==> src/rtl/adder_pkg.sv <==
// adder_pkg
// Shared definitions for the pipelined adder slice.
//   chunk_w      : width of the slice of the operands handled by one stage.
//   params_legal : legality check for a WIDTH/STAGES pair (WIDTH must split evenly).
//   full_add     : one full-adder cell, returns {carry, sum}.
// Used by pipelined_adder and adder_chunk via import adder_pkg::*.
package adder_pkg;

  function automatic int chunk_w(input int width, input int stages);
    return width / stages;
  endfunction

  function automatic bit params_legal(input int width, input int stages);
    return (width >= 1) && (stages >= 1) && ((width % stages) == 0);
  endfunction

  function automatic logic [1:0] full_add(input logic a, input logic b, input logic c);
    return {(a & b) | (c & (a ^ b)), a ^ b ^ c};
  endfunction

endpackage

==> src/rtl/pipelined_adder_if.sv <==
// pipelined_adder_if
// Operand/result handshake bundle for pipelined_adder.
//   a_in, b_in, carry_in, valid_in : operand set from the producer
//   ready_out                      : adder can take an operand set this cycle
//   sum_out, carry_out, valid_out  : registered result towards the consumer
//   ready_in                       : consumer takes the result this cycle
//   sub_in                         : subtract request, only with ADDER_SUBTRACT_EN
// Modports: master = producer/consumer environment, slave = the adder itself.
interface pipelined_adder_if #(
  parameter int WIDTH = 8
);
  logic [WIDTH-1:0] a_in;
  logic [WIDTH-1:0] b_in;
  logic             carry_in;
  logic             valid_in;
  logic             ready_out;
  logic [WIDTH-1:0] sum_out;
  logic             carry_out;
  logic             valid_out;
  logic             ready_in;
`ifdef ADDER_SUBTRACT_EN
  logic             sub_in;

  modport master (
    output a_in, b_in, carry_in, sub_in, valid_in, ready_in,
    input  ready_out, sum_out, carry_out, valid_out
  );

  modport slave (
    input  a_in, b_in, carry_in, sub_in, valid_in, ready_in,
    output ready_out, sum_out, carry_out, valid_out
  );
`else
  modport master (
    output a_in, b_in, carry_in, valid_in, ready_in,
    input  ready_out, sum_out, carry_out, valid_out
  );

  modport slave (
    input  a_in, b_in, carry_in, valid_in, ready_in,
    output ready_out, sum_out, carry_out, valid_out
  );
`endif
endinterface

==> src/rtl/adder_chunk.sv <==
// adder_chunk
// Combinational WIDTH-bit ripple-carry adder made of a chain of full-adder cells.
//   a_in, b_in : chunk operands
//   carry_in   : carry into the lowest bit
//   sum_out    : chunk sum
//   carry_out  : carry out of the highest bit
module adder_chunk
  import adder_pkg::*;
#(
  parameter int WIDTH = 4
) (
  input  logic [WIDTH-1:0] a_in,
  input  logic [WIDTH-1:0] b_in,
  input  logic             carry_in,
  output logic [WIDTH-1:0] sum_out,
  output logic             carry_out
);

  logic ripple;

  // The carry is walked through a procedural variable rather than a carry
  // vector so the chain does not form a combinational self-loop on one net.
  always_comb begin
    ripple  = carry_in;
    sum_out = '0;
    for (int i = 0; i < WIDTH; i++) begin
      {ripple, sum_out[i]} = full_add(a_in[i], b_in[i], ripple);
    end
    carry_out = ripple;
  end

endmodule

==> src/rtl/pipelined_adder.sv <==
// pipelined_adder
// WIDTH-bit adder split into STAGES equal chunks; each pipeline stage adds one
// chunk and registers its carry for the next stage. Valid/ready on both sides
// with a global stall: the whole pipe advances only when the output slot is
// empty or being taken.
//   clk_in   : clock, rising edge
//   rst_n_in : synchronous active-low reset, clears every stage
//   bus      : pipelined_adder_if.slave (operands in, result out, handshakes)
// Optional feature macro: ADDER_SUBTRACT_EN adds bus.sub_in, turning the
// operation into a_in - b_in (carry_out=1 means no borrow).
module pipelined_adder
  import adder_pkg::*;
#(
  parameter int WIDTH  = 8,
  parameter int STAGES = 2
) (
  input  logic               clk_in,
  input  logic               rst_n_in,
  pipelined_adder_if.slave   bus
);

  localparam int C = chunk_w(WIDTH, STAGES);

  if (!params_legal(WIDTH, STAGES)) begin : g_bad_params
    $error("pipelined_adder: WIDTH must be >= 1 and divisible by STAGES >= 1");
  end

  // One pipeline slot. Full-width a/b are carried so later stages can pick their
  // own chunk; sum fills from the bottom as the set moves down the pipe.
  typedef struct packed {
    logic             valid;
    logic [WIDTH-1:0] a;
    logic [WIDTH-1:0] b;
    logic             carry;
    logic [WIDTH-1:0] sum;
  } stage_t;

  stage_t           stage_q [STAGES];
  stage_t           stage_d [STAGES];
  logic [WIDTH-1:0] chunk_sum;
  logic [STAGES-1:0] chunk_cout;
  logic [WIDTH-1:0] b_first;
  logic             cin_first;
  logic             adv;

`ifdef ADDER_SUBTRACT_EN
  // Subtraction is a + ~b + 1; the inverted b travels down the pipe with its set.
  assign b_first   = bus.sub_in ? ~bus.b_in : bus.b_in;
  assign cin_first = bus.sub_in ? 1'b1      : bus.carry_in;
`else
  assign b_first   = bus.b_in;
  assign cin_first = bus.carry_in;
`endif

  assign adv           = ~stage_q[STAGES-1].valid | bus.ready_in;
  assign bus.ready_out = adv;

  for (genvar k = 0; k < STAGES; k++) begin : g_stage
    logic [C-1:0] op_a;
    logic [C-1:0] op_b;
    logic         op_c;

    if (k == 0) begin : g_first
      assign op_a = bus.a_in[C-1:0];
      assign op_b = b_first[C-1:0];
      assign op_c = cin_first;
    end else begin : g_next
      assign op_a = stage_q[k-1].a[k*C +: C];
      assign op_b = stage_q[k-1].b[k*C +: C];
      assign op_c = stage_q[k-1].carry;
    end

    adder_chunk #(.WIDTH(C)) u_chunk (
      .a_in      (op_a),
      .b_in      (op_b),
      .carry_in  (op_c),
      .sum_out   (chunk_sum[k*C +: C]),
      .carry_out (chunk_cout[k])
    );
  end

  // Next value of every slot: stage 0 takes the fresh operand set, later stages
  // take the slot above them and drop their own chunk result into it.
  always_comb begin
    stage_d[0]            = '0;
    stage_d[0].valid      = bus.valid_in;
    stage_d[0].a          = bus.a_in;
    stage_d[0].b          = b_first;
    stage_d[0].carry      = chunk_cout[0];
    stage_d[0].sum[C-1:0] = chunk_sum[C-1:0];
    for (int k = 1; k < STAGES; k++) begin
      stage_d[k]              = stage_q[k-1];
      stage_d[k].carry        = chunk_cout[k];
      stage_d[k].sum[k*C +: C] = chunk_sum[k*C +: C];
    end
  end

  // Global stall: on adv=0 every slot, bubbles included, keeps its contents.
  always_ff @(posedge clk_in) begin
    if (!rst_n_in) begin
      for (int k = 0; k < STAGES; k++) begin
        stage_q[k] <= '0;
      end
    end else if (adv) begin
      for (int k = 0; k < STAGES; k++) begin
        stage_q[k] <= stage_d[k];
      end
    end
  end

  assign bus.sum_out   = stage_q[STAGES-1].sum;
  assign bus.carry_out = stage_q[STAGES-1].carry;
  assign bus.valid_out = stage_q[STAGES-1].valid;

endmodule

==> src/flat_wrapper.sv <==
// flat-port wrapper written by rule: the top's interface ports become plain ports
module pipelined_adder_flat import adder_pkg::*;
#(
  parameter int WIDTH  = 8,
  parameter int STAGES = 2
)
  (clk_in, rst_n_in, bus_a_in, bus_b_in, bus_carry_in, bus_valid_in, bus_ready_in, bus_ready_out, bus_sum_out, bus_carry_out, bus_valid_out);
  pipelined_adder_if #(.WIDTH(WIDTH)) bus_i ();
  input  logic clk_in;
  input  logic rst_n_in;
  input wire logic [$bits(bus_i.a_in)-1:0] bus_a_in;
  input wire logic [$bits(bus_i.b_in)-1:0] bus_b_in;
  input wire logic [$bits(bus_i.carry_in)-1:0] bus_carry_in;
  input wire logic [$bits(bus_i.valid_in)-1:0] bus_valid_in;
  input wire logic [$bits(bus_i.ready_in)-1:0] bus_ready_in;
  output wire logic [$bits(bus_i.ready_out)-1:0] bus_ready_out;
  output wire logic [$bits(bus_i.sum_out)-1:0] bus_sum_out;
  output wire logic [$bits(bus_i.carry_out)-1:0] bus_carry_out;
  output wire logic [$bits(bus_i.valid_out)-1:0] bus_valid_out;
  assign bus_i.a_in = bus_a_in;
  assign bus_i.b_in = bus_b_in;
  assign bus_i.carry_in = bus_carry_in;
  assign bus_i.valid_in = bus_valid_in;
  assign bus_i.ready_in = bus_ready_in;
  assign bus_ready_out = bus_i.ready_out;
  assign bus_sum_out = bus_i.sum_out;
  assign bus_carry_out = bus_i.carry_out;
  assign bus_valid_out = bus_i.valid_out;
  pipelined_adder #(.WIDTH(WIDTH), .STAGES(STAGES)) u_core (.clk_in(clk_in), .rst_n_in(rst_n_in), .bus(bus_i));
endmodule
==> config.mk <==
export PLATFORM = ihp-sg13g2
export DESIGN_NAME = pipelined_adder_flat
export DESIGN_NICKNAME = d
export VERILOG_FILES = /design/src/rtl/adder_pkg.sv /design/src/rtl/pipelined_adder_if.sv /design/src/rtl/adder_chunk.sv /design/src/rtl/pipelined_adder.sv /design/src/flat_wrapper.sv
export SDC_FILE = /design/constraint.sdc
export NUM_CORES = 1
export LEC_CHECK = 0
export BUFFER_PORTS_ARGS = -buffer_cell sg13g2_buf_2
export CORE_ASPECT_RATIO = 0.6
export CORE_UTILIZATION = 37
export DETAILED_ROUTE_END_ITERATION = 10
export SETUP_SLACK_MARGIN = 0.05
export SLEW_MARGIN = 5
export SYNTH_ARGS = -nofsm -noshare
export SYNTH_HDL_FRONTEND = slang
export SYNTH_SLANG_ARGS = --single-unit
==> constraint.sdc <==
create_clock -name clk_in -period 1.3 [get_ports clk_in]
set_input_delay 0.13 -clock clk_in [delete_from_list [all_inputs] [get_ports clk_in]]
set_output_delay 0.13 -clock clk_in [all_outputs]
set_load 0.02 [all_outputs]
==> results of run 1 <==
## cells by family (layout without fill, tap and decap cells)
logic type                after synthesis  count (layout)  share of synthesized area (%)
buffers and inverters                   9              51                           2.79
and+or+nand+nor                        78              78                           27.4
AOI/OAI and AO/OA                      38              38                           14.8
other                                   1              24                          0.294
xor gates and xnor gates               12              12                           7.05
DFF                                    24              24                           47.6
## power by group through the flow
stage | registers [W] | clock network [W] | logic, W
5_1_grt | 0.00110 | 0.000348 | 0.000246
3_5_place_dp | 0.00111 | 0 | 0.000217
3_3_place_gp | 0.00110 | 0 | 0.000216
6_report | 0.00109 | 0.000309 | 0.000218
2_1_floorplan | 0.00111 | 0 | 0.000127
4_1_cts | 0.00109 | 0.000314 | 0.000219
## worst register-to-register path: stages, from the launching register on
cell and delay (ps):
dfrbpq_1 190, nor2b_1 160, buf_1 200, buf_1 220, nand2_1 90, a21oi_1 80
## stage by stage
| step | cells | hold WS [ps] | utilization (%) | worst slack, ps |
|---|---|---|---|---|
| 6_report | 227 | 104 | 47.6 | 186 |
| 3_3_place_gp | 222 | 285 | 46.5 | 343 |
| 2_1_floorplan | 185 | 215 | - | 447 |
| 3_5_place_dp | 222 | 283 | 46.5 | 275 |
| 4_1_cts | 227 | 97.6 | 47.6 | 187 |
| 5_1_grt | 227 | 95.1 | 47.6 | 104 |
## cells in the final DEF (no fill, tap or decap)
cell / n
inv_1: 2
buf_1: 11
buf_4: 5
nand3b_1: 2
buf_2: 32
and2_1: 2
tiehi: 24
nor2_2: 2
a21oi_1: 23
nand3_1: 2
nor3_2: 2
inv_2: 1
nor2b_1: 5
a21oi_2: 2
or3_1: 4
xor2_1: 2
or3_2: 1
xnor2_1: 10
o21ai_1: 10
nand2_1: 34
nor2_1: 12
nor3_1: 10
and3_1: 2
a21o_1: 3
dfrbpq_1: 24
## cells in the mapped netlist, types with 2 or more instances
cell type and n:
nand2_1 34, dfrbpq_1 24, a21oi_1 23, nor2_1 12, nor3_1 10, o21ai_1 10, xnor2_1 10, nor2b_1 5
buf_2 4, or3_1 4, a21o_1 3, a21oi_2 2, and2_1 2, and3_1 2, buf_1 2, inv_1 2
nand3_1 2, nand3b_1 2, nor2_2 2, nor3_2 2, xor2_1 2
## metal layers
| metal | GRT usage, % | part of all wire (%) | vias to the layer above |
|---|---|---|---|
| Metal5 | 0 | 0 | - |
| Metal1 | - | - | 669 |
| Metal4 | 0 | 0.98 | 0 |
| Metal3 | 9.61 | 55 | 11 |
| Metal2 | 10.0 | 44 | 510 |
## worst paths after layout
check / startpoint / endpoint / slack [ps]
max reg2reg: u_core.stage_q[0][51] / u_core.stage_q[0][27] / 240
min reg2reg: u_core.stage_q[0][29] / u_core.stage_q[0][29] / 300
min: bus_a_in[6] / u_core.stage_q[0][23] / 100
max: u_core.stage_q[0][51] / bus_ready_out / 190
## cell type report
| type | count | area share, % |
|---|---|---|
| Timing Repair Buffer | 43 | 12.2 |
| Multi-Input combinational cell | 128 | 40.2 |
| Clock buffer | 5 | 2.40 |
| Sequential cell | 24 | 38.8 |
| Tie cell | 24 | 5.75 |
| Inverter | 3 | 0.599 |
==> results.json, run 1 <==
{
  "outcome": "finished, final reports clean",
  "io_buffers": 31,
  "clockPowerShare_pct": 19.1,
  "max_freq_ghz": 0.897,
  "layout_min_cycle_time_ps": 1110,
  "drc_errors": 0,
  "min-delay-path-class": "in -> reg",
  "arrival_ps": 980,
  "power_density_nw_per_um2": 535,
  "path_cells": "nor2b_1 -> inv_2 -> buf_1 -> buf_1 -> buf_2",
  "max_cap_violations": 0,
  "min_period_over_period_pct": 85.7,
  "drive_gt1_share_pct": 19.8,
  "htree_num_levels": 2,
  "fin_setup_tns_ps": 0,
  "placed_area_um2": 2960,
  "final_hold_viol_count": 0,
  "synth_area_per_cell_um2": 15.2,
  "leakage_nw": 215,
  "netlist_instances": 162,
  "wl_metal2_mm": 2.02,
  "firstDrtPassIters": 4,
  "crit_type": "reg -> out",
  "fillers": 418,
  "yosysSeqAreaShare_pct": 47.6,
  "well_tap_count": 0,
  "drv_slew": 0,
  "power_w": 0.00162,
  "synth_top_area_cell": "dfrbpq_1",
  "power_frac_seq_pct": 67.5,
  "drv_fanout": 0,
  "die_area_um2": 13800,
  "io_pins": 32,
  "yosysTopAreaCellShare_pct": 47.6,
  "ys.flop_type": "dfrbpq_1",
  "tritoncts.num_buffers": 5,
  "cp.required_ps": 1170,
  "ys_seq_elements": 24,
  "largest_reg_flops": 24,
  "dr_wl_metal3_mm": 2.54,
  "cts_setup_buffers": 0,
  "core_area_um2": 6360,
  "grt_max_degree": 9,
  "combPwrFrac_pct": 13.4,
  "skew_ps": 6.34,
  "final_area_um2": 3030,
  "cts_tree": "done",
  "min_path_cells": 3,
  "antenna_cells": 0,
  "die_w_um": 140,
  "multi_input_area_um2": 1220,
  "critPathBufInv": 4,
  "metal4_length_um": 45,
  "top_register": "u_core.stage_q",
  "nNetsFinal": 250,
  "post_cts_resize_count": 0,
  "start_util_pct": 38.8,
  "clkSlewWorstSetupHoldPaths_ps": 50,
  "top_regs": "u_core.stage_q (24)",
  "clockBufferDepth": 2,
  "setup_violations": 0,
  "critPathTopFamily": "buffers and inverters",
  "worst_pin_slew_ps": 190,
  "synth_cell_types": 24,
  "fp.dieH_um": 98.3,
  "synth_area_um2": 2470,
  "wl_mm": 4.61,
  "wire_per_inst_um": 20.3,
  "swShare_pct": 19.4,
  "grt_overflow": 0,
  "seq_area_um2": 1180,
  "critPathMaxStageDelay_ps": 190,
  "grtUsageTotal_pct": 4.91,
  "dp_hpwl_mm": 3.69,
  "ys.warnings.count": 1,
  "reg2reg_depth": 5,
  "path_common_cell": "buf_1",
  "fp-row-count": 16,
  "cts_root_buffer": "buf_4",
  "drt_first_iter_violations": 51,
  "cts.sinks": 24,
  "rsz0062_at_grt": "false",
  "worstPathMaxFanout": 8,
  "critPathLaunchType": "flop",
  "routabilityCongestion": 0.481,
  "ant_nets": 0,
  "slew_headroom_pct": 92.4,
  "power_switching_w": 0.000314,
  "worst-path-stages": 5,
  "ir_drop_mv": 5.24,
  "crit_slowest_cell": "dfrbpq_1",
  "vias_per_cell": 5.24,
  "dr_total_vias": 1190,
  "grt_pass1_vias": 1330,
  "power.internal_w": 0.00130,
  "antenna_found_initial": 0,
  "ctsHoldBuffers": 0,
  "clock_latency_ps": 200,
  "synth_area_leaders": "dfrbpq_1, nand2_1, a21oi_1",
  "grt_pass1_wl_mm": 7.51,
  "area_delta_synth_final_pct": 22.6,
  "end_kind": "output port"
}
(Power assumes the default switching activity.)
==> inputs of run 2 (changes only) <==
CTS_BUF_LIST = sg13g2_buf_8   (was not set)
==> results.json, run 2 (synthesized netlist as in run 1, its figures left out) <==
{
  "outcome": "finished, final reports clean",
  "min-delay-path-class": "in -> reg",
  "antenna_found_initial": 0,
  "r2r-end": "u_core.stage_q[0][27]",
  "grt_overflow": 0,
  "drv_fanout": 0,
  "start_util_pct": 38.8,
  "routabilityCongestion": 0.481,
  "cts_root_buffer": "buf_8",
  "leakage_nw": 213,
  "critPathLaunchType": "flop",
  "ir_drop_mv": 4.90,
  "fp.dieH_um": 98.3,
  "die_w_um": 140,
  "startpoint": "u_core.stage_q[0][51]",
  "vias_per_cell": 5.11,
  "r2r_setup_slack_ps": 270,
  "wl_mm": 4.59,
  "path_cells": "nor2b_1 -> inv_2 -> buf_1 -> buf_1 -> buf_2",
  "firstDrtPassIters": 4,
  "reg2reg_depth": 5,
  "drive_gt1_share_pct": 19.8,
  "min_period_over_period_pct": 79.2,
  "crit_type": "reg -> out",
  "nNetsFinal": 250,
  "dp_hpwl_mm": 3.69,
  "slew_headroom_pct": 93.2,
  "htree_num_levels": 2,
  "ctsHoldBuffers": 0,
  "critPathBufInv": 4,
  "well_tap_count": 0,
  "critPathTopFamily": "buffers and inverters",
  "dr_total_vias": 1161,
  "top_regs": "u_core.stage_q (24)",
  "worst-path-stages": 5,
  "grtUsageTotal_pct": 4.86,
  "end_kind": "output port",
  "grt_pass1_vias": 1328,
  "area_delta_synth_final_pct": 24.5,
  "drc_errors": 0,
  "drv_slew": 0,
  "clkSlewWorstSetupHoldPaths_ps": 30,
  "wire_per_inst_um": 20.2,
  "arrival_ps": 900,
  "io_pins": 32,
  "largest_reg_flops": 24,
  "final_hold_viol_count": 0,
  "drt_first_iter_violations": 27,
  "grt_pass1_wl_mm": 7.44,
  "core_area_um2": 6360,
  "path_common_cell": "buf_1",
  "layout_min_cycle_time_ps": 1030,
  "max_cap_violations": 0,
  "r2r-start": "u_core.stage_q[0][51]",
  "crit_slowest_cell": "dfrbpq_1",
  "worstPathMaxFanout": 8,
  "rsz0062_at_grt": "false",
  "most-common-layout-cells": "nand2_1, buf_2, dfrbpq_1, tiehi, a21oi_1",
  "skew_ps": 2.55,
  "final_common_cell": "nand2_1",
  "tritoncts.num_buffers": 5,
  "cts_tree": "done",
  "cp.required_ps": 1170,
  "fin_setup_tns_ps": 0,
  "ant_nets": 0,
  "crit_path_end": "bus_ready_out",
  "max_freq_ghz": 0.971,
  "grt_max_degree": 9,
  "die_area_um2": 13800,
  "top_register": "u_core.stage_q",
  "setup_violations": 0,
  "clock_latency_ps": 140,
  "clockBufferDepth": 2,
  "critPathMaxStageDelay_ps": 180,
  "min_path_cells": 3,
  "power_w": 0.00178,
  "io_buffers": 31,
  "cts.sinks": 24,
  "post_cts_resize_count": 0,
  "power_density_nw_per_um2": 580,
  "fp-row-count": 16,
  "antenna_cells": 0,
  "cts_setup_buffers": 0,
  "worst_pin_slew_ps": 171
}
-- run 2: area by class of cell --
cell class	count	area [um^2]
clock buffer	5	118
inverter	3	18.1
timing repair buffer	43	370
sequential	24	1180
multi-input combinational	128	1220
fill	418	3280
tie	24	174
-- run 2: stage by stage --
stage / hold WS, ps / instances / utilization, % / instance area (um^2) / setup slack, ps
2_1_floorplan: 215 / 185 / - / 2640 / 447
3_3_place_gp: 285 / 222 / 46.5 / 2960 / 343
3_5_place_dp: 283 / 222 / 46.5 / 2960 / 275
4_1_cts: 154 / 227 / 48.3 / 3070 / 249
5_1_grt: 159 / 227 / 48.3 / 3070 / 140
6_report: 161 / 227 / 48.3 / 3070 / 270
-- run 2: how the worst min path moves through the flow --
stage,from,end,slack [ps]
CTS,bus_a_in[6],u_core.stage_q[0][23],150
global route,bus_a_in[5],u_core.stage_q[0][22],160
global placement,u_core.stage_q[0][29],u_core.stage_q[0][29],290
detailed placement,u_core.stage_q[0][27],u_core.stage_q[0][27],280
floorplan,rst_n_in,u_core.stage_q[0][51],210
finish,bus_a_in[6],u_core.stage_q[0][23],160
-- run 2: power by group --
part / internal, W / total (W) / switching, W
registers: 0.00107 / 0.00110 / 0.0000270
logic: 0.0000978 / 0.000217 / 0.000119
clock network: 0.000284 / 0.000470 / 0.000186
-- run 2: layer usage --
metal	wire (um)	GRT usage, %
Metal2	2070	9.82
Metal3	2520	9.56
Metal4	2	0
Metal5	0	0
-- run 2: worst reg2reg max path, delay by kind of cell, from the launching register on --
family                 cells  stage delay [ps]
AND/OR/NAND/NOR            2              240
flip-flops                 1              180
buffers and inverters      2              400
AO/OA/AOI/OAI              1               80
